Note: the PDK is modified. The flow below ran on ASAP7 with modified .lib files, in which the cells' delays, pin capacitances and power were randomly rescaled. The results are therefore not those of the original ASAP7. The other PDK files (.lef, .gds, wire RC) are unchanged.

===== src/rtl/tournament_predictor_param.sv =====
// rtl/tournament_predictor_param.sv - parametrised tournament branch-direction predictor
//
// Purpose: combines a per-branch local-history predictor, a gshare-style
// global predictor and a chooser table. It produces a registered prediction
// one cycle after a request. It trains on resolved branches. A branch is
// treated as taken when its effective address is below its PC (a backward
// branch).
//
// Optional feature: define TP_STATS_EN to add the saturating statistics
// outputs stat_upd_o / stat_mispred_o.
//
// Ports:
//   clk            in   clock, rising edge
//   rst_n          in   asynchronous active-low reset
//   pred_valid_i   in   prediction request
//   pred_pc_i      in   PC of branch to predict
//   pred_valid_o   out  registered pred_valid_i
//   pred_taken_o   out  predicted direction (1 = taken), held between requests
//   pred_src_o     out  0 = local component used, 1 = global component used
//   upd_valid_i    in   resolved branch update
//   upd_pc_i       in   PC of resolved branch
//   upd_target_i   in   effective address of resolved branch
//   stat_upd_o     out  (TP_STATS_EN) number of update cycles
//   stat_mispred_o out  (TP_STATS_EN) updates whose recomputed prediction was wrong
module tournament_predictor_param #(
  parameter int PC_W      = 5,
  parameter int LHT_IDX_W = 3,
  parameter int LHIST_W   = 4,
  parameter int GHIST_W   = 4,
  parameter int CTR_W     = 2
) (
  input  logic             clk,
  input  logic             rst_n,
  input  logic             pred_valid_i,
  input  logic [PC_W-1:0]  pred_pc_i,
  output logic             pred_valid_o,
  output logic             pred_taken_o,
  output logic             pred_src_o,
  input  logic             upd_valid_i,
  input  logic [PC_W-1:0]  upd_pc_i,
  input  logic [PC_W-1:0]  upd_target_i
`ifdef TP_STATS_EN
  ,
  output logic [15:0]      stat_upd_o,
  output logic [15:0]      stat_mispred_o
`endif
);

  localparam int LHT_N  = 1 << LHT_IDX_W;
  localparam int LPHT_N = 1 << LHIST_W;
  localparam int GPHT_N = 1 << GHIST_W;
  localparam logic [CTR_W-1:0] CTR_INIT = CTR_W'((1 << (CTR_W - 1)) - 1);
  localparam logic [CTR_W-1:0] CTR_MAX  = {CTR_W{1'b1}};

  logic [LHIST_W-1:0] lht  [LHT_N];
  logic [CTR_W-1:0]   lpht [LPHT_N];
  logic [CTR_W-1:0]   gpht [GPHT_N];
  logic [CTR_W-1:0]   ch   [GPHT_N];
  logic [GHIST_W-1:0] ghist;

  // Low PC bits, zero-extended when the PC is narrower than the index.
  function automatic logic [GHIST_W-1:0] pc_to_gidx(input logic [PC_W-1:0] pc);
    logic [GHIST_W-1:0] r;
    r = '0;
    for (int i = 0; i < GHIST_W && i < PC_W; i++) r[i] = pc[i];
    return r;
  endfunction

  function automatic logic [LHT_IDX_W-1:0] pc_to_lidx(input logic [PC_W-1:0] pc);
    logic [LHT_IDX_W-1:0] r;
    r = '0;
    for (int i = 0; i < LHT_IDX_W && i < PC_W; i++) r[i] = pc[i];
    return r;
  endfunction

  function automatic logic [CTR_W-1:0] ctr_step(input logic [CTR_W-1:0] c, input logic up);
    if (up) return (c == CTR_MAX) ? c : c + CTR_W'(1);
    else    return (c == '0)      ? c : c - CTR_W'(1);
  endfunction

  // Prediction path, from pre-edge state.
  logic [LHT_IDX_W-1:0] p_lidx;
  logic [LHIST_W-1:0]   p_lhist;
  logic [GHIST_W-1:0]   p_gidx;
  logic                 p_lp, p_gp, p_sel;

  always_comb begin
    p_lidx  = pc_to_lidx(pred_pc_i);
    p_lhist = lht[p_lidx];
    p_gidx  = ghist ^ pc_to_gidx(pred_pc_i);
    p_lp    = lpht[p_lhist][CTR_W-1];
    p_gp    = gpht[p_gidx][CTR_W-1];
    p_sel   = ch[ghist][CTR_W-1];
  end

  // Update path: the component predictions are recomputed from current state
  // rather than carried from the original request.
  logic [LHT_IDX_W-1:0] u_lidx;
  logic [LHIST_W-1:0]   u_lhist;
  logic [GHIST_W-1:0]   u_gidx;
  logic                 u_lp, u_gp, u_taken;

  always_comb begin
    u_taken = (upd_target_i < upd_pc_i);
    u_lidx  = pc_to_lidx(upd_pc_i);
    u_lhist = lht[u_lidx];
    u_gidx  = ghist ^ pc_to_gidx(upd_pc_i);
    u_lp    = lpht[u_lhist][CTR_W-1];
    u_gp    = gpht[u_gidx][CTR_W-1];
  end

  always_ff @(posedge clk or negedge rst_n) begin
    if (!rst_n) begin
      for (int i = 0; i < LHT_N; i++)  lht[i]  <= '0;
      for (int i = 0; i < LPHT_N; i++) lpht[i] <= CTR_INIT;
      for (int i = 0; i < GPHT_N; i++) begin
        gpht[i] <= CTR_INIT;
        ch[i]   <= CTR_INIT;
      end
      ghist        <= '0;
      pred_valid_o <= 1'b0;
      pred_taken_o <= 1'b0;
      pred_src_o   <= 1'b0;
    end else begin
      pred_valid_o <= pred_valid_i;
      if (pred_valid_i) begin
        pred_taken_o <= p_sel ? p_gp : p_lp;
        pred_src_o   <= p_sel;
      end
      if (upd_valid_i) begin
        lpht[u_lhist] <= ctr_step(lpht[u_lhist], u_taken);
        gpht[u_gidx]  <= ctr_step(gpht[u_gidx], u_taken);
        // Chooser only learns when the components disagree; up means global was right.
        if (u_lp != u_gp) ch[ghist] <= ctr_step(ch[ghist], u_gp == u_taken);
        lht[u_lidx] <= {lht[u_lidx][LHIST_W-2:0], u_taken};
        ghist       <= {ghist[GHIST_W-2:0], u_taken};
      end
    end
  end

`ifdef TP_STATS_EN
  logic u_tour;
  assign u_tour = ch[ghist][CTR_W-1] ? u_gp : u_lp;

  always_ff @(posedge clk or negedge rst_n) begin
    if (!rst_n) begin
      stat_upd_o     <= '0;
      stat_mispred_o <= '0;
    end else if (upd_valid_i) begin
      if (stat_upd_o != 16'hFFFF) stat_upd_o <= stat_upd_o + 16'd1;
      if (u_tour != u_taken && stat_mispred_o != 16'hFFFF)
        stat_mispred_o <= stat_mispred_o + 16'd1;
    end
  end
`endif

endmodule


===== config.mk =====
export PLATFORM = asap7
export DESIGN_NAME = tournament_predictor_param
export DESIGN_NICKNAME = d
export VERILOG_FILES = /design/src/rtl/tournament_predictor_param.sv
export SDC_FILE = /design/constraint.sdc
export NUM_CORES = 1
export LEC_CHECK = 0
export ABC_CLOCK_PERIOD_IN_PS = 575
export BUFFER_PORTS_ARGS = -buffer_cell BUFx4_ASAP7_75t_R
export CAP_MARGIN = 20
export CELL_PAD_IN_SITES_DETAIL_PLACEMENT = 1
export CELL_PAD_IN_SITES_GLOBAL_PLACEMENT = 1
export CORE_AREA = 2.5 2.5 19.5 19.7
export CORNER = TC
export CTS_BUF_LIST = BUFx4_ASAP7_75t_R
export DETAILED_ROUTE_END_ITERATION = 7
export DIE_AREA = 0 0 22 22.2
export MAX_ROUTING_LAYER = M5
export PLACE_DENSITY = 0.87
export SYNTH_ARGS = -nofsm -noshare
export SYNTH_HDL_FRONTEND = slang
export SYNTH_SLANG_ARGS = --single-unit
export TC_NLDM_LIB_FILES = /design/modified/asap7sc7p5t_AO_RVT_TT_nldm_211120.lib /design/modified/asap7sc7p5t_INVBUF_RVT_TT_nldm_220122.lib /design/modified/asap7sc7p5t_OA_RVT_TT_nldm_211120.lib /design/modified/asap7sc7p5t_SIMPLE_RVT_TT_nldm_211120.lib /design/modified/asap7sc7p5t_SEQ_RVT_TT_nldm_220123.lib

===== constraint.sdc =====
# times in ps, capacitances in fF
create_clock -name clk -period 575 [get_ports clk]
set_input_delay 0 -clock clk [delete_from_list [all_inputs] [get_ports clk]]
set_output_delay 0 -clock clk [all_outputs]
set_load 2 [all_outputs]

===== asap7_excerpts/config.mk =====
# Excerpt of asap7/config.mk
# The design's config.mk overrides what is set with ?=.
export DONT_USE_CELLS          = *x1p*_ASAP7* *xp*_ASAP7*
export DONT_USE_CELLS          += SDF* ICG*
export MIN_ROUTING_LAYER       ?= M2
export MIN_CLK_ROUTING_LAYER   ?= M4
export MAX_ROUTING_LAYER       ?= M7

===== asap7_excerpts/tech.lef =====
# Excerpt of asap7/lef/asap7_tech_1x_201209.lef
LAYER M2
  TYPE ROUTING ;
  DIRECTION HORIZONTAL ;
  WIDTH 0.018 ;
  PITCH 0.045 0.036 ;
END M2
LAYER M3
  TYPE ROUTING ;
  DIRECTION VERTICAL ;
  PITCH 0.036 ;
  WIDTH 0.018 ;
END M3
LAYER M4
  TYPE ROUTING ;
  DIRECTION HORIZONTAL ;
  PITCH 0.048 ;
  WIDTH 0.024 ;
END M4
LAYER M5
  TYPE ROUTING ;
  DIRECTION VERTICAL ;
  PITCH 0.048 ;
  WIDTH 0.024 ;
END M5
LAYER M6
  TYPE ROUTING ;
  DIRECTION HORIZONTAL ;
  PITCH 0.064 ;
  WIDTH 0.032 ;
END M6
LAYER M7
  TYPE ROUTING ;
  DIRECTION VERTICAL ;
  PITCH 0.064 ;
  WIDTH 0.032 ;
  TYPE ROUTING ;
  DIRECTION VERTICAL ;
END M7
# Excerpt of asap7/lef/asap7sc7p5t_28_R_1x_220121a.lef
SITE asap7sc7p5t
  CLASS CORE ;
  SIZE 0.054 BY 0.270 ;
END asap7sc7p5t

===== asap7_excerpts/setRC.tcl =====
# Excerpt of asap7/setRC.tcl
# Resistance in kohm and capacitance in fF, per um of wire. Final timing uses extracted values instead.
set_layer_rc -layer M2 -resistance 4.62311E-02 -capacitance 1.84542E-01
set_layer_rc -layer M3 -resistance 3.63251E-02 -capacitance 1.53955E-01
set_layer_rc -layer M4 -resistance 2.03083E-02 -capacitance 1.89434E-01
set_layer_rc -layer M5 -resistance 1.93005E-02 -capacitance 1.71593E-01
set_layer_rc -layer M6 -resistance 1.18619E-02 -capacitance 1.76146E-01
set_layer_rc -layer M7 -resistance 1.25311E-02 -capacitance 1.47030E-01
set_wire_rc -signal -resistance 3.23151E-02 -capacitance 1.73323E-01
set_wire_rc -clock -resistance 5.13971E-02 -capacitance 1.44549E-01

===== asap7_excerpts/modified/cells.lib =====
/* modified .lib (not the original values) */
/* An excerpt, not the whole library; the values are the modified ones that the flow read. It holds,
   for a selection of cell families, the type with the most total area after synthesis (run 1). It
   also covers part of the worst setup path after synthesis (run 1). Delay tables are given for some
   arcs of that path, cut to the rows and columns near its slews and loads. Where several tables fit
   an arc's edges, the slowest sets its delay; tables that set no delay on this path are left out.
   Further tables are examples, with their first few index points only. All files have the units and
   conditions of the first. Other cells, attributes and tables are omitted. */
/* /design/modified/asap7sc7p5t_AO_RVT_TT_nldm_211120.lib (modified) */
library (asap7sc7p5t_AO_RVT_TT_nldm_211120) {
  delay_model : table_lookup;
  capacitive_load_unit (1,ff);
  leakage_power_unit : "1pW";
  time_unit : "1ps";
  voltage_unit : "1V";
  nom_voltage : 0.7;
  lu_table_template (delay_template_7x7_x1) {
    variable_1 : input_net_transition;
    variable_2 : total_output_net_capacitance;
  }
  power_lut_template (power_template_7x7_x1) {
    variable_1 : input_transition_time;
    variable_2 : total_output_net_capacitance;
  }
  cell (AO21x1_ASAP7_75t_R) {
    area : 0.08748;
    leakage_power () {
      value : 110.413;
    }
    pin (Y) {
      direction : output;
      function : "(A1 * A2) + (B)";
      internal_power () {
        related_pin : "B";
        when : "(!A1 * !A2)";
        rise_power (power_template_7x7_x1) {
          index_1 ("5, 10");
          index_2 ("0.72, 1.44, 2.88");
          values ( \
            "0.176876, 0.18397, 0.189779", \
            "0.169596, 0.17629, 0.182312" \
          );
        }
      }
    }
    pin (A1) {
      direction : input;
      capacitance : 0.600507;
    }
    pin (A2) {
      direction : input;
      capacitance : 0.615622;
    }
    pin (B) {
      direction : input;
      capacitance : 0.616396;
    }
  }
  cell (AO33x2_ASAP7_75t_R) {
    area : 0.1458;
    pin (Y) {
      direction : output;
      function : "(A1 * A2 * A3) + (B1 * B2 * B3)";
      timing () {
        related_pin : "B3";
        timing_sense : positive_unate;
        timing_type : combinational;
        when : "(A1 * A2 * !A3 * B1 * B2)";
        cell_fall (delay_template_7x7_x1) {
          index_1 ("10, 20, 40");
          index_2 ("1.44, 2.88");
          values ( \
            "46.5707, 51.2362", \
            "49.8779, 54.5544", \
            "57.1597, 61.8401" \
          );
        }
      }
    }
    pin (A1) {
      direction : input;
      capacitance : 0.532102;
    }
    pin (A2) {
      direction : input;
      capacitance : 0.463283;
    }
    pin (A3) {
      direction : input;
      capacitance : 0.499138;
    }
    pin (B1) {
      direction : input;
      capacitance : 0.567482;
    }
    pin (B2) {
      direction : input;
      capacitance : 0.505319;
    }
    pin (B3) {
      direction : input;
      capacitance : 0.528157;
    }
  }
}
/* /design/modified/asap7sc7p5t_INVBUF_RVT_TT_nldm_220122.lib (modified) */
library (asap7sc7p5t_INVBUF_RVT_TT_nldm_211120) {
  lu_table_template (delay_template_7x7_x1) {
    variable_1 : input_net_transition;
    variable_2 : total_output_net_capacitance;
  }
  cell (BUFx2_ASAP7_75t_R) {
    area : 0.0729;
    leakage_power () {
      value : 143.247;
    }
    pin (Y) {
      direction : output;
      function : "A";
    }
    pin (A) {
      direction : input;
      capacitance : 0.68922;
    }
  }
  cell (BUFx6f_ASAP7_75t_R) {
    area : 0.1458;
    pin (Y) {
      direction : output;
      function : "A";
      timing () {
        related_pin : "A";
        timing_sense : positive_unate;
        timing_type : combinational;
        cell_fall (delay_template_7x7_x1) {
          index_1 ("10, 20, 40");
          index_2 ("2.88, 5.76, 11.52");
          values ( \
            "23.8758, 26.9139, 31.9999", \
            "28.7015, 31.6965, 36.783", \
            "36.8195, 39.9631, 45.2263" \
          );
        }
      }
    }
    pin (A) {
      direction : input;
      capacitance : 1.5517;
    }
  }
  cell (INVx1_ASAP7_75t_R) {
    area : 0.04374;
    leakage_power () {
      value : 43.9966;
    }
    pin (Y) {
      direction : output;
      function : "!A";
      timing () {
        related_pin : "A";
        timing_sense : negative_unate;
        timing_type : combinational;
        cell_rise (delay_template_7x7_x1) {
          index_1 ("5, 10, 20");
          index_2 ("0.72, 1.44, 2.88");
          values ( \
            "8.42672, 12.0063, 19.0021", \
            "10.6132, 14.1714, 21.1217", \
            "14.1437, 18.6277, 25.8208" \
          );
        }
      }
    }
    pin (A) {
      direction : input;
      capacitance : 0.681921;
    }
  }
}
/* /design/modified/asap7sc7p5t_OA_RVT_TT_nldm_211120.lib (modified) */
library (asap7sc7p5t_OA_RVT_TT_nldm_211120) {
  lu_table_template (delay_template_7x7_x1) {
    variable_1 : input_net_transition;
    variable_2 : total_output_net_capacitance;
  }
  cell (OA21x2_ASAP7_75t_R) {
    area : 0.10206;
    leakage_power () {
      value : 314.745;
    }
    pin (Y) {
      direction : output;
      function : "(A1 * B) + (A2 * B)";
      timing () {
        related_pin : "A1";
        timing_sense : positive_unate;
        timing_type : combinational;
        cell_rise (delay_template_7x7_x1) {
          index_1 ("20, 40, 80");
          index_2 ("1.44, 2.88, 5.76");
          values ( \
            "36.711, 41.8507, 50.9198", \
            "44.6174, 49.8683, 58.913", \
            "55.5104, 60.9024, 70.0412" \
          );
        }
      }
    }
    pin (A1) {
      direction : input;
      capacitance : 0.576871;
    }
    pin (A2) {
      direction : input;
      capacitance : 0.608287;
    }
    pin (B) {
      direction : input;
      capacitance : 0.59556;
    }
  }
}
/* /design/modified/asap7sc7p5t_SIMPLE_RVT_TT_nldm_211120.lib (modified) */
library (asap7sc7p5t_SIMPLE_RVT_TT_nldm_211120) {
  lu_table_template (delay_template_7x7_x1) {
    variable_1 : input_net_transition;
    variable_2 : total_output_net_capacitance;
  }
  power_lut_template (power_template_7x7_x1) {
    variable_1 : input_transition_time;
    variable_2 : total_output_net_capacitance;
  }
  cell (AND3x1_ASAP7_75t_R) {
    area : 0.08748;
    leakage_power () {
      value : 95.722;
    }
    pin (Y) {
      direction : output;
      function : "(A * B * C)";
      timing () {
        related_pin : "A";
        timing_sense : positive_unate;
        timing_type : combinational;
        cell_rise (delay_template_7x7_x1) {
          index_1 ("5, 10, 20");
          index_2 ("0.72, 1.44, 2.88");
          values ( \
            "17.3035, 20.2916, 25.4018", \
            "18.3272, 21.3527, 26.4042", \
            "20.5914, 23.5299, 28.6312" \
          );
        }
      }
    }
    pin (A) {
      direction : input;
      capacitance : 0.642833;
    }
    pin (B) {
      direction : input;
      capacitance : 0.602786;
    }
    pin (C) {
      direction : input;
      capacitance : 0.601996;
    }
  }
  cell (MAJx2_ASAP7_75t_R) {
    area : 0.13122;
    leakage_power () {
      value : 212.372;
    }
    pin (Y) {
      direction : output;
      function : "(A * B) + (A * C) + (B * C)";
      timing () {
        related_pin : "A";
        timing_sense : positive_unate;
        timing_type : combinational;
        cell_rise (delay_template_7x7_x1) {
          index_1 ("5, 10");
          index_2 ("1.44, 2.88, 5.76");
          values ( \
            "21.3704, 25.1625, 31.6012", \
            "22.8251, 26.6096, 33.048" \
          );
        }
      }
    }
    pin (A) {
      direction : input;
      capacitance : 0.621523;
    }
    pin (B) {
      direction : input;
      capacitance : 1.17282;
    }
    pin (C) {
      direction : input;
      capacitance : 0.99737;
    }
  }
  cell (NAND2x1_ASAP7_75t_R) {
    area : 0.08748;
    leakage_power () {
      value : 80.2872;
    }
    pin (Y) {
      direction : output;
      function : "(!A) + (!B)";
      timing () {
        related_pin : "A";
        timing_sense : negative_unate;
        timing_type : combinational;
        cell_fall (delay_template_7x7_x1) {
          index_1 ("40, 80");
          index_2 ("0.72, 1.44, 2.88");
          values ( \
            "13.4868, 16.6353, 21.9372", \
            "16.6109, 20.9232, 27.7085" \
          );
        }
      }
      internal_power () {
        related_pin : "B";
        rise_power (power_template_7x7_x1) {
          index_1 ("5, 10, 20");
          index_2 ("0.72, 1.44");
          values ( \
            "0.213285, 0.221769", \
            "0.204894, 0.211541", \
            "0.196593, 0.201651" \
          );
        }
      }
    }
    pin (A) {
      direction : input;
      capacitance : 1.40606;
    }
    pin (B) {
      direction : input;
      capacitance : 1.40627;
    }
  }
  cell (NOR2x1_ASAP7_75t_R) {
    area : 0.08748;
    leakage_power () {
      value : 83.7041;
    }
    pin (Y) {
      direction : output;
      function : "(!A * !B)";
      timing () {
        related_pin : "A";
        timing_sense : negative_unate;
        timing_type : combinational;
        cell_rise (delay_template_7x7_x1) {
          index_1 ("5, 10, 20");
          index_2 ("0.72, 1.44, 2.88");
          values ( \
            "7.21701, 9.39869, 13.6966", \
            "8.38622, 10.5851, 14.9054", \
            "10.2426, 12.6894, 17.0329" \
          );
        }
      }
    }
    pin (A) {
      direction : input;
      capacitance : 1.02139;
    }
    pin (B) {
      direction : input;
      capacitance : 1.03752;
    }
  }
  cell (OR3x1_ASAP7_75t_R) {
    area : 0.08748;
    leakage_power () {
      value : 146.204;
    }
    pin (Y) {
      direction : output;
      function : "(A) + (B) + (C)";
      timing () {
        related_pin : "B";
        timing_sense : positive_unate;
        timing_type : combinational;
        cell_fall (delay_template_7x7_x1) {
          index_1 ("20, 40");
          index_2 ("0.72, 1.44, 2.88");
          values ( \
            "42.4236, 47.3379, 55.468", \
            "48.5616, 53.5358, 61.7326" \
          );
        }
      }
    }
    pin (A) {
      direction : input;
      capacitance : 0.68615;
    }
    pin (B) {
      direction : input;
      capacitance : 0.641552;
    }
    pin (C) {
      direction : input;
      capacitance : 0.641884;
    }
  }
  cell (TIEHIx1_ASAP7_75t_R) {
    area : 0.04374;
    leakage_power () {
      value : 1.33279;
    }
    pin (H) {
      direction : output;
      function : "1";
    }
  }
  cell (XOR2x2_ASAP7_75t_R) {
    area : 0.16038;
    leakage_power () {
      value : 382.872;
    }
    pin (Y) {
      direction : output;
      function : "(A * !B) + (!A * B)";
      timing () {
        related_pin : "A";
        timing_sense : positive_unate;
        timing_type : combinational;
        when : "!B";
        cell_rise (delay_template_7x7_x1) {
          index_1 ("5, 10, 20");
          index_2 ("1.44, 2.88");
          values ( \
            "16.5741, 19.385", \
            "17.442, 20.251", \
            "19.0514, 21.8472" \
          );
        }
      }
    }
    pin (A) {
      direction : input;
      capacitance : 1.02213;
    }
    pin (B) {
      direction : input;
      capacitance : 1.07895;
    }
  }
}
/* /design/modified/asap7sc7p5t_SEQ_RVT_TT_nldm_220123.lib (modified) */
library (asap7sc7p5t_SEQ_RVT_TT_nldm_220123) {
  lu_table_template (delay_template_7x7) {
    variable_1 : input_net_transition;
    variable_2 : total_output_net_capacitance;
  }
  power_lut_template (passive_power_template_7x1) {
    variable_1 : input_transition_time;
  }
  cell (DFFASRHQNx1_ASAP7_75t_R) {
    area : 0.37908;
    leakage_power () {
      value : 490.543;
    }
    pin (QN) {
      direction : output;
      function : "IQN";
      timing () {
        related_pin : "CLK";
        timing_sense : non_unate;
        timing_type : rising_edge;
        cell_rise (delay_template_7x7) {
          index_1 ("5, 10");
          index_2 ("2.88, 5.76");
          values ( \
            "68.9017, 83.8552", \
            "70.7342, 85.6887" \
          );
        }
      }
    }
    pin (CLK) {
      direction : input;
      capacitance : 0.45827;
      internal_power () {
        when : "(!D * !RESETN * !SETN * !QN)";
        rise_power (passive_power_template_7x1) {
          index_1 ("5, 10");
          values ( \
            "0.331097, 0.327494" \
          );
        }
      }
    }
    pin (D) {
      direction : input;
      capacitance : 0.556062;
    }
    pin (RESETN) {
      direction : input;
      capacitance : 0.732392;
    }
    pin (SETN) {
      direction : input;
      capacitance : 1.06866;
    }
    ff (IQN,IQNN) {
      clear : "!SETN";
      clocked_on : "CLK";
      next_state : "!D";
      preset : "!RESETN";
    }
  }
}

# results with the modified .lib
-- Word level (Yosys, flattened, before mapping)
Index checks and enable logic that the tools add are counted.
- bits in registers: 135
- input port bits: 19
- output and inout port bits: 3
- word-level logic and storage cells: 147
- add/subtract/negate cells: 6
- order comparisons: 12
- equal/unequal tests: 5
- muxes and demuxes: 47
- bitwise gates (word level): 9
- reductions and logical operators: 8
- operators with widths (cell ; number):
    $bwmux W32 ; 4
    $mux W2 ; 26
    $bmux W2 S4 ; 5
    $ge A5 B5 Y1 const B ; 5
    $not A4 Y5 ; 5
    $bmux W4 S3 ; 2
    $demux W2 S4 ; 3
    $mux W4 ; 5
    $lt A5 B1 Y1 const B ; 3
    $demux W4 S3 ; 1
    $ge A4 B4 Y1 const B ; 2
    $not A3 Y4 ; 2
    $xor A4 B4 Y4 ; 2
    $add A2 B1 Y2 const B ; 3
    $eq A2 B2 Y1 const B ; 3
    $logic_not A2 Y1 ; 3
    $sub A2 B1 Y2 const B ; 3
    $lt A5 B5 Y1 ; 1
    $logic_and A1 B1 Y1 ; 4
    $lt A4 B1 Y1 const B ; 1
    $reduce_and A2 Y1 ; 1
    $eq A1 B1 Y1 ; 1
    $mux W1 ; 1
    $ne A1 B1 Y1 ; 1

-- Logic depth before layout (Yosys ltp)
Gate-level depths: netlist (run 1).
- depth in word-level cells: 13
- gate-level depth with buffers: 13
- depth with buffers taken out: 9

-- Least setup slack after synthesis (run 1)
Ideal clock, no wire load.
- path type: register -> register
- start point: reg lht[27] (netlist name)
- end point: reg ch[3] (netlist name)
- setup time: 23.4 ps
- arrival time: 537.1 ps
- required time: 551.6 ps
- path slack: 14.6 ps
- stages on the path, launching flop included: 13
- path buffers: 3
- clock period less this slack: 560.4 ps
- cell sequence: DFFASRHQNx1 NAND2x1 OA211x2 OR3x1 BUFx6f OA211x2 AO33x2 OA211x2 BUFx6f OA31x2 BUFx6f NAND2x1 OA21x2
- word-level cells in the longest chain between the ends: 9
- RTL lines (what ; line ; RTL):
    from (decl) ; 55 ; logic [LHIST_W-1:0] lht [LHT_N];
    from (signal, indexed assignment) ; 135 ; lht[u_lidx] <= {lht[u_lidx][LHIST_W-2:0], u_taken};
    $bmux W4 S3 ; 106 ; u_lhist = lht[u_lidx];
    $mux W4 (2 in a row) ; - ;
    $not A4 Y5 (not written as such) ; 108 ; u_lp = lpht[u_lhist][CTR_W-1];
    $bmux W2 S4 ; 108 ;
    $mux W2 (not written as such) (2 in a row) ; 108 ;
    $ne A1 B1 Y1 ; 134 ; if (u_lp != u_gp) ch[ghist] <= ctr_step(ch[ghist], u_gp == u_taken);
    $reduce_and A2 Y1 (no line) ; - ;
    to (signal, indexed assignment) ; 134 ;
    to (decl) ; 58 ; logic [CTR_W-1:0] ch [GPHT_N];
Every way passes these cells. The select of a mux whose other input is x is not followed.
A chain may end at the register's enable or synchronous reset.

-- Final worst setup path (run 1)
Same ends and word-level chain as after synthesis.

-- Cells and area after synthesis (run 1), for the excerpt's cell types
- instances and area (cell ; number ; area (sq um)):
    DFFASRHQNx1 ; 135 ; 51.176
    NAND2x1 ; 152 ; 13.297
    AO21x1 ; 112 ; 9.798
    OA21x2 ; 91 ; 9.287
    AND3x1 ; 62 ; 5.424
    OR3x1 ; 61 ; 5.336
    INVx1 ; 104 ; 4.549
    BUFx2 ; 51 ; 3.718
    NOR2x1 ; 38 ; 3.324
    MAJx2 ; 10 ; 1.312
    XOR2x2 ; 8 ; 1.283
    BUFx6f ; 8 ; 1.166
    AO33x2 ; 5 ; 0.729
    TIEHIx1 ; 1 ; 0.044
    other types (20) ; 190 ; 22.555
    total ; 1028 ; 132.999

-- Slew, load and delay along the worst setup path after synthesis (run 1)
Ideal clock, no wire load.
- path type: register -> register
- clock arrival at the launching flip-flop: 0.0 ps
- arcs (cell ; arc ; edge in and out ; input transition (ps) ; fanout ; output load (fF) ; arc delay (ps) ; arrival at the output (ps)):
    DFFASRHQNx1 ; CLK to QN ; rise to rise ; 0.0 ; 3 ; 3.80 ; 71.8 ; 71.8
    NAND2x1 ; A to Y ; rise to fall ; 49.7 ; 1 ; 0.41 ; 12.8 ; 84.6
    OA211x2 ; C to Y ; fall to fall ; 11.4 ; 2 ; 1.95 ; 57.6 ; 142.2
    OR3x1 ; B to Y ; fall to fall ; 24.6 ; 1 ; 1.55 ; 49.4 ; 191.6
    BUFx6f ; A to Y ; fall to fall ; 24.5 ; 7 ; 5.59 ; 33.4 ; 225.0
    OA211x2 ; C to Y ; fall to fall ; 15.4 ; 2 ; 1.04 ; 55.9 ; 280.9
    AO33x2 ; B3 to Y ; fall to fall ; 20.2 ; 1 ; 0.51 ; 46.9 ; 327.8
    OA211x2 ; A1 to Y ; fall to fall ; 13.5 ; 1 ; 1.55 ; 48.3 ; 376.1
    BUFx6f ; A to Y ; fall to fall ; 22.7 ; 4 ; 4.42 ; 31.4 ; 407.5
    OA31x2 ; A3 to Y ; fall to fall ; 13.5 ; 3 ; 2.78 ; 41.5 ; 449.0
    BUFx6f ; A to Y ; fall to fall ; 25.5 ; 10 ; 9.32 ; 37.1 ; 486.2
    NAND2x1 ; B to Y ; fall to rise ; 21.0 ; 2 ; 1.18 ; 16.1 ; 502.3
    OA21x2 ; A1 to Y ; rise to rise ; 23.2 ; 1 ; 0.56 ; 34.8 ; 537.1
- arrival time: 537.1 ps
- required time: 551.6 ps
- path slack: 14.6 ps

# results with the modified .lib
==> results.py, run 1 <==
metrics = {
    "grt": {
        "grt-ovfl-total": 0,
        "grt_pass1_wl_um": 4960,
        "grt_usage_pct": 10.2,
        "grt_util_m3_pct": 16.5,
        "grt.m4_usage_pct": 1.67,
        "grt_pass1_vias": 9211,
        "grt_max_degree": 60,
        "top_usage_layer": "M2",
        "use_m2_pct": 18.5,
    },
    "job": {
        "maxCapViolations": 0,
    },
    "pwr": {
        "leakage_nw": 132,
        "p_sw_mw": 0.586,
        "power_density_nw_per_um2": 11500,
        "ir_worst_vdd_mv": 3.87,
        "pwr-share-clk_pct": 12.8,
        "seqPwrFrac_pct": 37.5,
        "p_comb_share_pct": 49.7,
        "internal_power_mw": 1.13,
        "swShare_pct": 34.2,
    },
    "clocking": {
        "cts-root-buf": "BUFx4",
        "cts.sinks": 135,
        "clockBufferDepth": 2,
        "cts_inserted_buffers": 17,
        "tritoncts": "built",
        "insertion_delay_ps": 121,
        "cts.clk_slew.worst_paths_ps": 38,
        "htree_levels": 4,
    },
    "synthesis": {
        "synth-seq-cells": 135,
        "synth_area_per_cell_um2": 0.129,
        "ys_warn_count": 1,
        "synth_seq_area_share_pct": 38.5,
        "ys.flop_type": "DFFASRHQNx1",
        "netlist_instances": 1028,
        "synth_cell_type_count": 34,
        "synthArstFlopShare_pct": 100,
        "synth_area_um2": 133,
    },
    "drt": {
        "dr.first_iter.drc_count": 295,
        "finalWirelength_um": 3300,
        "routed-via-count": 10243,
        "wl_m2_um": 1240,
        "wl_per_cell_um": 2.44,
        "drtPass1Iterations": 5,
        "vias_per_cell": 7.58,
        "wl_m4_um": 324,
        "drc": 0,
        "ant_nets": 0,
        "route.m3.wl_um": 1690,
    },
    "sta": {
        "worst_pin_slew_ps": 148,
        "fmax_ghz": 1.75,
        "slew_headroom_pct": 53.6,
        "final_max_slew_viol_count": 0,
        "period_needed_ps": 572,
        "setup-tns-final_ps": 0,
        "finClkSkew_ps": 12.9,
        "period_share_pct": 99.5,
        "final-setup-viol-count": 0,
        "hold_violations": 0,
        "fin_ws_ps": 2.95,
        "rsz0062_at_grt": "true",
    },
    "critical_path": {
        "slowest_stage": "DFFASRHQNx1",
        "startpoint_type": "flop",
        "reg2reg_slack_ps": 3,
        "end_kind": "flop",
        "critPathMostFrequentCell": "NAND2x1",
        "path_class": "reg2reg",
        "crit_required_ps": 673,
        "max_stage_delay_ps": 79,
        "cp_max_fo": 7,
        "worstPathCellList": "NAND2x1 -> OA211x2 -> OR3x1 -> BUFx3 -> AO22x2 -> OA33x2 -> AO33x2 -> OA31x2 -> NAND2x1 -> OA21x2",
        "crit_arrival_ps": 670,
    },
    "placement": {
        "io_buffers": 20,
        "place_ws_ps": -3.38,
        "placed_area_um2": 142,
        "place_inst": 1267,
        "place.gp.congestion": 0.636,
        "hpwl_um": 2250,
    },
    "layout": {
        "final_cells": 1352,
        "design_area_um2": 150,
        "syn_to_final_growth_pct": 12.6,
        "final_layout_size_suffix_gt1_share_pct": 32.3,
        "final_common_cell": "NAND2x1",
        "mostFrequentLayoutCells": "NAND2x1, DFFASRHQNx1, TIEHIx1",
        "antennaDiodeCount": 0,
        "fin_nets": 1234,
        "utilization_pct": 52.8,
    },
    "floorplan": {
        "boundaryPins": 22,
        "start_util_pct": 46.9,
        "core_region_area_um2": 284,
        "placementRows": 62,
        "die_w_um": 22,
        "die_area_um2": 488,
        "die_h_um": 22.2,
    },
    "status": {
        "status": "completed",
    },
    "hold_path": {
        "hold_class": "in2reg",
    },
}
-- worst max-delay path: cells and delay by family, from the launching register on --
kind	cells	cell delay [ps]
AO/OA/AOI/OAI	6	323
buffers and inverters	1	42
flip-flops	1	79
AND/OR/NAND/NOR	3	101
-- through the flow --
step	total power, mW	hold WS (ps)
2_1_floorplan	1.38	-28.3
3_3_place_gp	1.45	21.1
3_5_place_dp	1.46	21.3
4_1_cts	1.68	7.45
5_1_grt	1.76	2.84
6_report	1.72	9.51
-- registers in the layout, indices dropped and copies added, names as in the netlist --
register,flops
lpht,32
ghist,4
gpht,32
lht,32
pred_valid_o,1
pred_taken_o,1
pred_src_o,1
ch,32
-- routing by layer --
layer	vias up	share of wire (%)
M5	0	1.3
M7	-	0
M4	33	9.8
M2	5822	38
M6	0	0
M1	3777	-
M3	611	51
-- kinds of logic (layout without fill, tap and decap cells) --
| logic type | count (synthesis) | count (layout) | share of synthesized area [%] |
|---|---|---|---|
| other | 1 | 135 | 0.0329 |
| AO/OA/AOI/OAI | 316 | 320 | 25.7 |
| adder cells (fa/ha/maj) | 10 | 10 | 0.987 |
| flip-flops | 135 | 135 | 38.5 |
| AND/OR/NAND/NOR | 377 | 377 | 25.2 |
| buffers and inverters | 174 | 236 | 7.84 |
| XOR/XNOR | 15 | 15 | 1.81 |
-- synth_stat cells (all sizes together), types with 3 or more instances --
master     instances  area (um2)
AND2              50        4.37
OA211             70        8.16
NOR3               4       0.642
OA21              91        9.29
INV              104        4.55
OR3               62        5.44
DFFASRHQN        135        51.2
AND3              62        5.42
AOI22              3       0.437
NOR2              38        3.32
OA31               4       0.875
AO33               5       0.729
BUF               70        5.88
OA33               8        1.17
NAND2            152        13.3
AOI211            12        2.10
AO22               3       0.394
MAJ               10        1.31
AND5               4       0.467
AOI21              4       0.467
XNOR2              7        1.12
AO21             112        9.80
XOR2               8        1.28
-- worst paths after layout --
kind                       cells past startpoint      end       startpoint
setup / recovery                              10    ch[3]          lht[27]
hold / removal                                 6  gpht[7]  upd_target_i[4]
setup reg to reg                              10    ch[3]          lht[27]
hold reg to reg                                1  gpht[5]          gpht[5]
max in group asynchronous                      7  lpht[8]            rst_n
min in group asynchronous                      6    ch[5]            rst_n
-- timing repair --
action,4_1_cts,5_1_grt
gates cloned,0,4
pin swaps,0,23
setup buffers,0,21
hold buffers,28,0
hold endpoints to repair,153,0
endpoints found under the setup margin,1,48
-- layout make-up --
type / count / area [um2]
tie: 135 / 5.90
fill: 2013 / 134
sequential: 135 / 51.2
multi-input combinational: 722 / 72.4
clock inverter: 14 / 1.17
clock buffer: 18 / 1.84
timing repair buffer: 100 / 9.10
inverter: 104 / 4.55
tap: 124 / 3.62
-- power groups by stage --
stage               logic (mW)  registers [mW]  clock network (mW)
global placement         0.797           0.654                   0
CTS                      0.818           0.644               0.220
floorplan                0.739           0.638                   0
finish                   0.852           0.644               0.220
detailed placement       0.808           0.655                   0
global route             0.879           0.650               0.230
(Power assumes the default switching activity.)
==> run 2: changes to the inputs <==
- ABC_CLOCK_PERIOD_IN_PS: 575 -> 490
- clock period: 575 -> 490 ps (I/O delays scaled with it)
# results with the modified .lib
==> run 2 against run 1 <==
Utilization rose by 2.1 points. Clock skew down 2.8 ps. Critical path type unchanged. Critical path depth rose by 1. Sequential share of layout area shrank 1.3 points. Worst setup slack worse by 66 ps. Highest routed layer unchanged. Non-clock buffer count is 59 higher. The flow now finishes with violations (setup timing). Critical endpoint is now ch[8]. Sequential cell count unchanged. First-iteration DRC count decreased by 14%.
==> results.py, run 2 (synthesis gave the netlist of run 1 again) <==
metrics = {
    "clocking": {
        "cts.clk_slew.worst_paths_ps": 36,
        "cts-root-buf": "BUFx4",
        "tritoncts": "built",
        "insertion_delay_ps": 118,
        "cts_inserted_buffers": 17,
        "clockBufferDepth": 2,
        "cts.sinks": 135,
        "htree_levels": 4,
    },
    "grt": {
        "grt_pass1_vias": 9997,
        "grt_pass1_wl_um": 5300,
        "grt_max_degree": 72,
        "grt_usage_pct": 11.0,
        "grt-ovfl-total": 0,
    },
    "pwr": {
        "leakage_nw": 140,
        "ir_worst_vdd_mv": 3.42,
        "power_density_nw_per_um2": 13400,
    },
    "status": {
        "violations": "setup timing",
        "status": "complete, but fails checks",
    },
    "layout": {
        "antennaDiodeCount": 0,
        "syn_to_final_growth_pct": 17.0,
        "nFillCells": 2065,
        "final_cells": 1413,
        "seqCellArea_um2": 51.2,
        "final_common_cell": "NAND2x1",
        "multi_input_comb_area_um2": 72.8,
        "final_layout_size_suffix_gt1_share_pct": 35.7,
        "utilization_pct": 54.8,
        "fin_nets": 1295,
        "mostFrequentLayoutCells": "NAND2x1, DFFASRHQNx1, TIEHIx1",
    },
    "drt": {
        "wl_per_cell_um": 2.41,
        "wl_m2_um": 1220,
        "drtPass1Iterations": 4,
        "dr.first_iter.drc_count": 254,
        "vias_per_cell": 7.46,
        "finalWirelength_um": 3400,
        "ant_nets": 0,
        "wl_m4_um": 341,
        "route.m3.wl_um": 1810,
        "routed-via-count": 10542,
        "drc": 0,
    },
    "critical_path": {
        "ff2ff_path_depth": 11,
        "r2r-end": "ch[8]",
        "crit_required_ps": 599,
        "cp_top_family": "compound AO/OA/AOI/OAI gates",
        "end_kind": "flop",
        "startpoint_type": "flop",
        "slowest_stage": "DFFASRHQNx1",
        "reg2reg_slack_ps": -63,
        "cp_max_fo": 6,
        "reg2reg_from": "lht[25]",
        "critPathMostFrequentCell": "BUFx3",
        "critPathBufInv": 2,
        "worstPathCellList": "NAND2x1 -> OA211x2 -> OR3x2 -> BUFx3 -> AO211x2 -> OA33x2 -> AO33x2 -> BUFx3 -> OA31x2 -> AO21x1 -> OA21x2",
        "path_class": "reg2reg",
        "max_stage_delay_ps": 75,
        "crit_arrival_ps": 662,
    },
    "floorplan": {
        "start_util_pct": 46.9,
        "placementRows": 62,
        "die_h_um": 22.2,
        "boundaryPins": 22,
        "core_region_area_um2": 284,
        "die_area_um2": 488,
        "die_w_um": 22,
    },
    "sta": {
        "period_needed_ps": 553,
        "final_max_slew_viol_count": 0,
        "hold_violations": 0,
        "rsz0062_at_grt": "true",
        "fmax_ghz": 1.81,
        "period_share_pct": 113,
        "worst_pin_slew_ps": 169,
        "finClkSkew_ps": 10.0,
        "slew_headroom_pct": 47.2,
        "fin_ws_ps": -63.1,
        "final-setup-viol-count": 65,
    },
    "placement": {
        "io_buffers": 20,
        "place_inst": 1342,
        "place.gp.congestion": 0.647,
        "hpwl_um": 2400,
    },
    "hold_path": {
        "hold_class": "in2async",
    },
    "job": {
        "maxCapViolations": 0,
    },
}
run 2: cell types whose count changed in the layout (fill, tap and decap cells not counted), sizes merged:
cell	previous run	this run
BUF	118	179
INV	118	116
MAJ	10	12
run 2: stage by stage:
step / hold slack [ps] / cell area (um2) / total power [mW] / TNS [ps] / setup WS (ps)
6_report: 1.84 / 156 / 2.09 / -2740 / -63.1
5_1_grt: 1.18 / 156 / 2.14 / -3396 / -76.8
4_1_cts: 1.12 / 155 / 2.08 / -2852 / -67.5
3_5_place_dp: 21.7 / 148 / 1.79 / -5415 / -103
3_3_place_gp: 21.2 / 148 / 1.78 / -4881 / -93.2
2_1_floorplan: -28.3 / 139 / 1.62 / -2376 / -67.8
run 2: power breakdown:
group	leakage, nW	internal, mW	switching, mW
clock	3.32	0.123	0.132
combinational	96.2	0.637	0.448
sequential	40.8	0.631	0.116
total	140	1.39	0.696
run 2: worst max path at each step:
stage	start	to	slack, ps	cells after the start
after floorplan	lht[27]	ch[3]	-68	12
after global placement	upd_pc_i[0]	ch[31]	-93	9
after detailed placement	upd_pc_i[0]	ch[15]	-103	9
after CTS	lht[1]	ch[23]	-67	9
after global routing	lht[25]	ch[23]	-77	9
final	lht[25]	ch[8]	-63	11
run 2: cell type report:
class                           instances  area share (%)
Clock buffer                           20            1.31
Clock inverter                         12           0.572
Inverter                              104            2.92
Multi-Input combinational cell        724            46.8
Sequential cell                       135            32.9
Tap cell                              124            2.32
Tie cell                              135            3.79
Timing Repair Buffer                  159            9.43
run 2: tightest hold or removal path, cell delays in order:
cell and delay [ps]:
BUFx2 18, BUFx2 23, BUFx2 23, BUFx5 31
BUFx3 69
run 2: per-layer routing:
layer	up-vias	share of wire, %	GRT usage (%)
M7	-	0	-
M6	0	0	-
M5	0	0.91	0.969
M4	36	10	2.28
M3	581	53	18.8
M2	6022	36	18.4
M1	3903	-	-
run 2: repair_timing:
item | 4_1_cts | 5_1_grt
hold buffers | 20 | 0
hold endpoints to repair | 129 | 0
endpoints found under the setup margin | 65 | 67
pin swaps | 39 | 20
setup buffers | 12 | 3
cloned | 6 | 0
==> run 3: changes to the inputs <==
- BUFFER_PORTS_ARGS: -buffer_cell BUFx4_ASAP7_75t_R -> unset
- CORE_AREA: 2.5 2.5 19.5 19.7 -> 2.5 2.5 19.3 19.5
- DIE_AREA: 0 0 22 22.2 -> 0 0 21.8 22
- DONT_BUFFER_PORTS: unset -> 1
- PLACE_DENSITY: 0.87 -> 0.88
# results with the modified .lib
==> run 3 against run 2 <==
Via count grew 1.3%. Sequential cell count is the same. Cell area shrank 0.47%. The run still ends with setup timing unresolved. Die area shrank 1.8%. Critical endpoint unchanged.
==> results.py, run 3 (synthesis gave the netlist of run 1 again) <==
metrics = {
    "status": {
        "status": "complete, but fails checks",
        "violations": "setup timing",
    },
    "sta": {
        "worst_pin_slew_ps": 296,
        "final_max_slew_viol_count": 0,
        "hold_violations": 0,
        "holdWs_ps": 4.51,
        "finClkSkew_ps": 10.7,
        "period_share_pct": 113,
        "fin_ws_ps": -63.0,
        "rsz0062_at_grt": "true",
        "slew_headroom_pct": 7.50,
        "period_needed_ps": 553,
        "final-setup-viol-count": 95,
        "fmax_ghz": 1.81,
        "setup-tns-final_ps": -2539,
    },
    "floorplan": {
        "core_region_area_um2": 280,
        "start_util_pct": 47.5,
        "placementRows": 62,
        "die_area_um2": 480,
        "die_w_um": 21.8,
        "boundaryPins": 22,
        "die_h_um": 22,
    },
    "critical_path": {
        "crit_arrival_ps": 660,
        "worstPathCellList": "NAND2x1 -> OA211x2 -> OR3x2 -> BUFx3 -> AO211x2 -> OA33x2 -> AO33x2 -> BUFx6f -> OA31x2 -> AO21x1 -> OA21x2",
        "critPathLaunch": "lht[27]",
        "cp_max_fo": 6,
        "path_class": "reg2reg",
        "crit_required_ps": 597,
        "reg2reg_from": "lht[27]",
        "max_stage_delay_ps": 76,
        "slowest_stage": "DFFASRHQNx1",
        "startpoint_type": "flop",
        "end_kind": "flop",
    },
    "grt": {
        "grt_pass1_vias": 9899,
        "grt_max_degree": 114,
        "grt_usage_pct": 11.3,
        "grt-ovfl-total": 0,
        "grt_pass1_wl_um": 5360,
    },
    "layout": {
        "final_layout_size_suffix_gt1_share_pct": 35.5,
        "antennaDiodeCount": 0,
        "utilization_pct": 55.3,
        "design_area_um2": 155,
        "mostFrequentLayoutCells": "NAND2x1, DFFASRHQNx1, TIEHIx1",
        "final_common_cell": "NAND2x1",
        "syn_to_final_growth_pct": 16.5,
        "fin_nets": 1288,
        "final_cells": 1406,
    },
    "drt": {
        "wl_per_cell_um": 2.55,
        "finalWirelength_um": 3580,
        "dr.first_iter.drc_count": 283,
        "vias_per_cell": 7.60,
        "routed-via-count": 10679,
        "ant_nets": 0,
        "drc": 0,
        "drtPass1Iterations": 4,
    },
    "pwr": {
        "p_total_mw": 2.10,
        "power_density_nw_per_um2": 13600,
        "ir_worst_vdd_mv": 3.79,
        "leakage_nw": 139,
    },
    "clocking": {
        "clockBufferDepth": 2,
        "tritoncts": "built",
        "cts_inserted_buffers": 17,
        "cts.sinks": 135,
        "htree_levels": 4,
        "cts-root-buf": "BUFx4",
        "cts.clk_slew.worst_paths_ps": 36,
        "insertion_delay_ps": 117,
    },
    "placement": {
        "io_buffers": 0,
        "place_inst": 1285,
        "place_ws_ps": -64.2,
        "place.gp.congestion": 0.635,
        "placed_area_um2": 143,
        "hpwl_um": 2260,
    },
    "hold_path": {
        "hold_class": "in2reg",
        "hp-start": "upd_pc_i[1]",
    },
    "job": {
        "maxCapViolations": 0,
    },
}
run 3: changes by cell type in the layout (fill, tap and decap cells not counted), sizes merged:
| cell | before | now |
|---|---|---|
| BUF | 179 | 171 |
| CKINVDC | 0 | 1 |
| INV | 116 | 115 |
| MAJ | 12 | 13 |
run 3: timing repair:
item | CTS | global route
pin swaps | 25 | 52
setup endpoints to repair | 65 | 97
hold endpoints to repair | 222 | 9
hold buffers | 57 | 1
setup buffers | 11 | 11
gates cloned | 4 | 5
run 3: worst paths after layout:
| kind | cells after the start | endpoint | slack (ps) |
|---|---|---|---|
| max | 11 | ch[8] | -63 |
| min | 5 | gpht[19] | 5 |
| max reg2reg | 11 | ch[8] | -63 |
| min reg2reg | 2 | lht[6] | 77 |
| max in group asynchronous | 5 | lpht[16] | 346 |
| min in group asynchronous | 5 | gpht[19] | 10 |
run 3: layout make-up:
class / count / area, um2
multi-input cells: 725 / 73.1
tie cells: 135 / 5.90
well taps: 124 / 3.62
clock buffers: 20 / 2.04
inverters: 104 / 4.56
repair buffers: 151 / 13.3
fillers: 1981 / 125
clock inverters: 12 / 1.25
flip-flops and latches: 135 / 51.2
run 3: critical path: cells and delay by family (launching register included):
kind	cells	cell delay, ps
AO/OA/AOI/OAI	7	315
flip-flops	1	76
buffers and inverters	2	75
AND/OR/NAND/NOR	2	74
run 3: where the power goes:
group	switching, mW	leakage (nW)	internal, mW
registers	0.114	40.8	0.631
logic	0.450	94.5	0.640
clock network	0.138	3.55	0.127
total	0.702	139	1.40
run 3: per-layer routing:
metal	global-route usage, %	vias up	wire (um)
M6	-	0	0
M1	-	3891	-
M4	2.05	51	461
M3	19.5	756	1930
M5	1.36	0	47
M2	18.8	5981	1150
M7	-	-	0
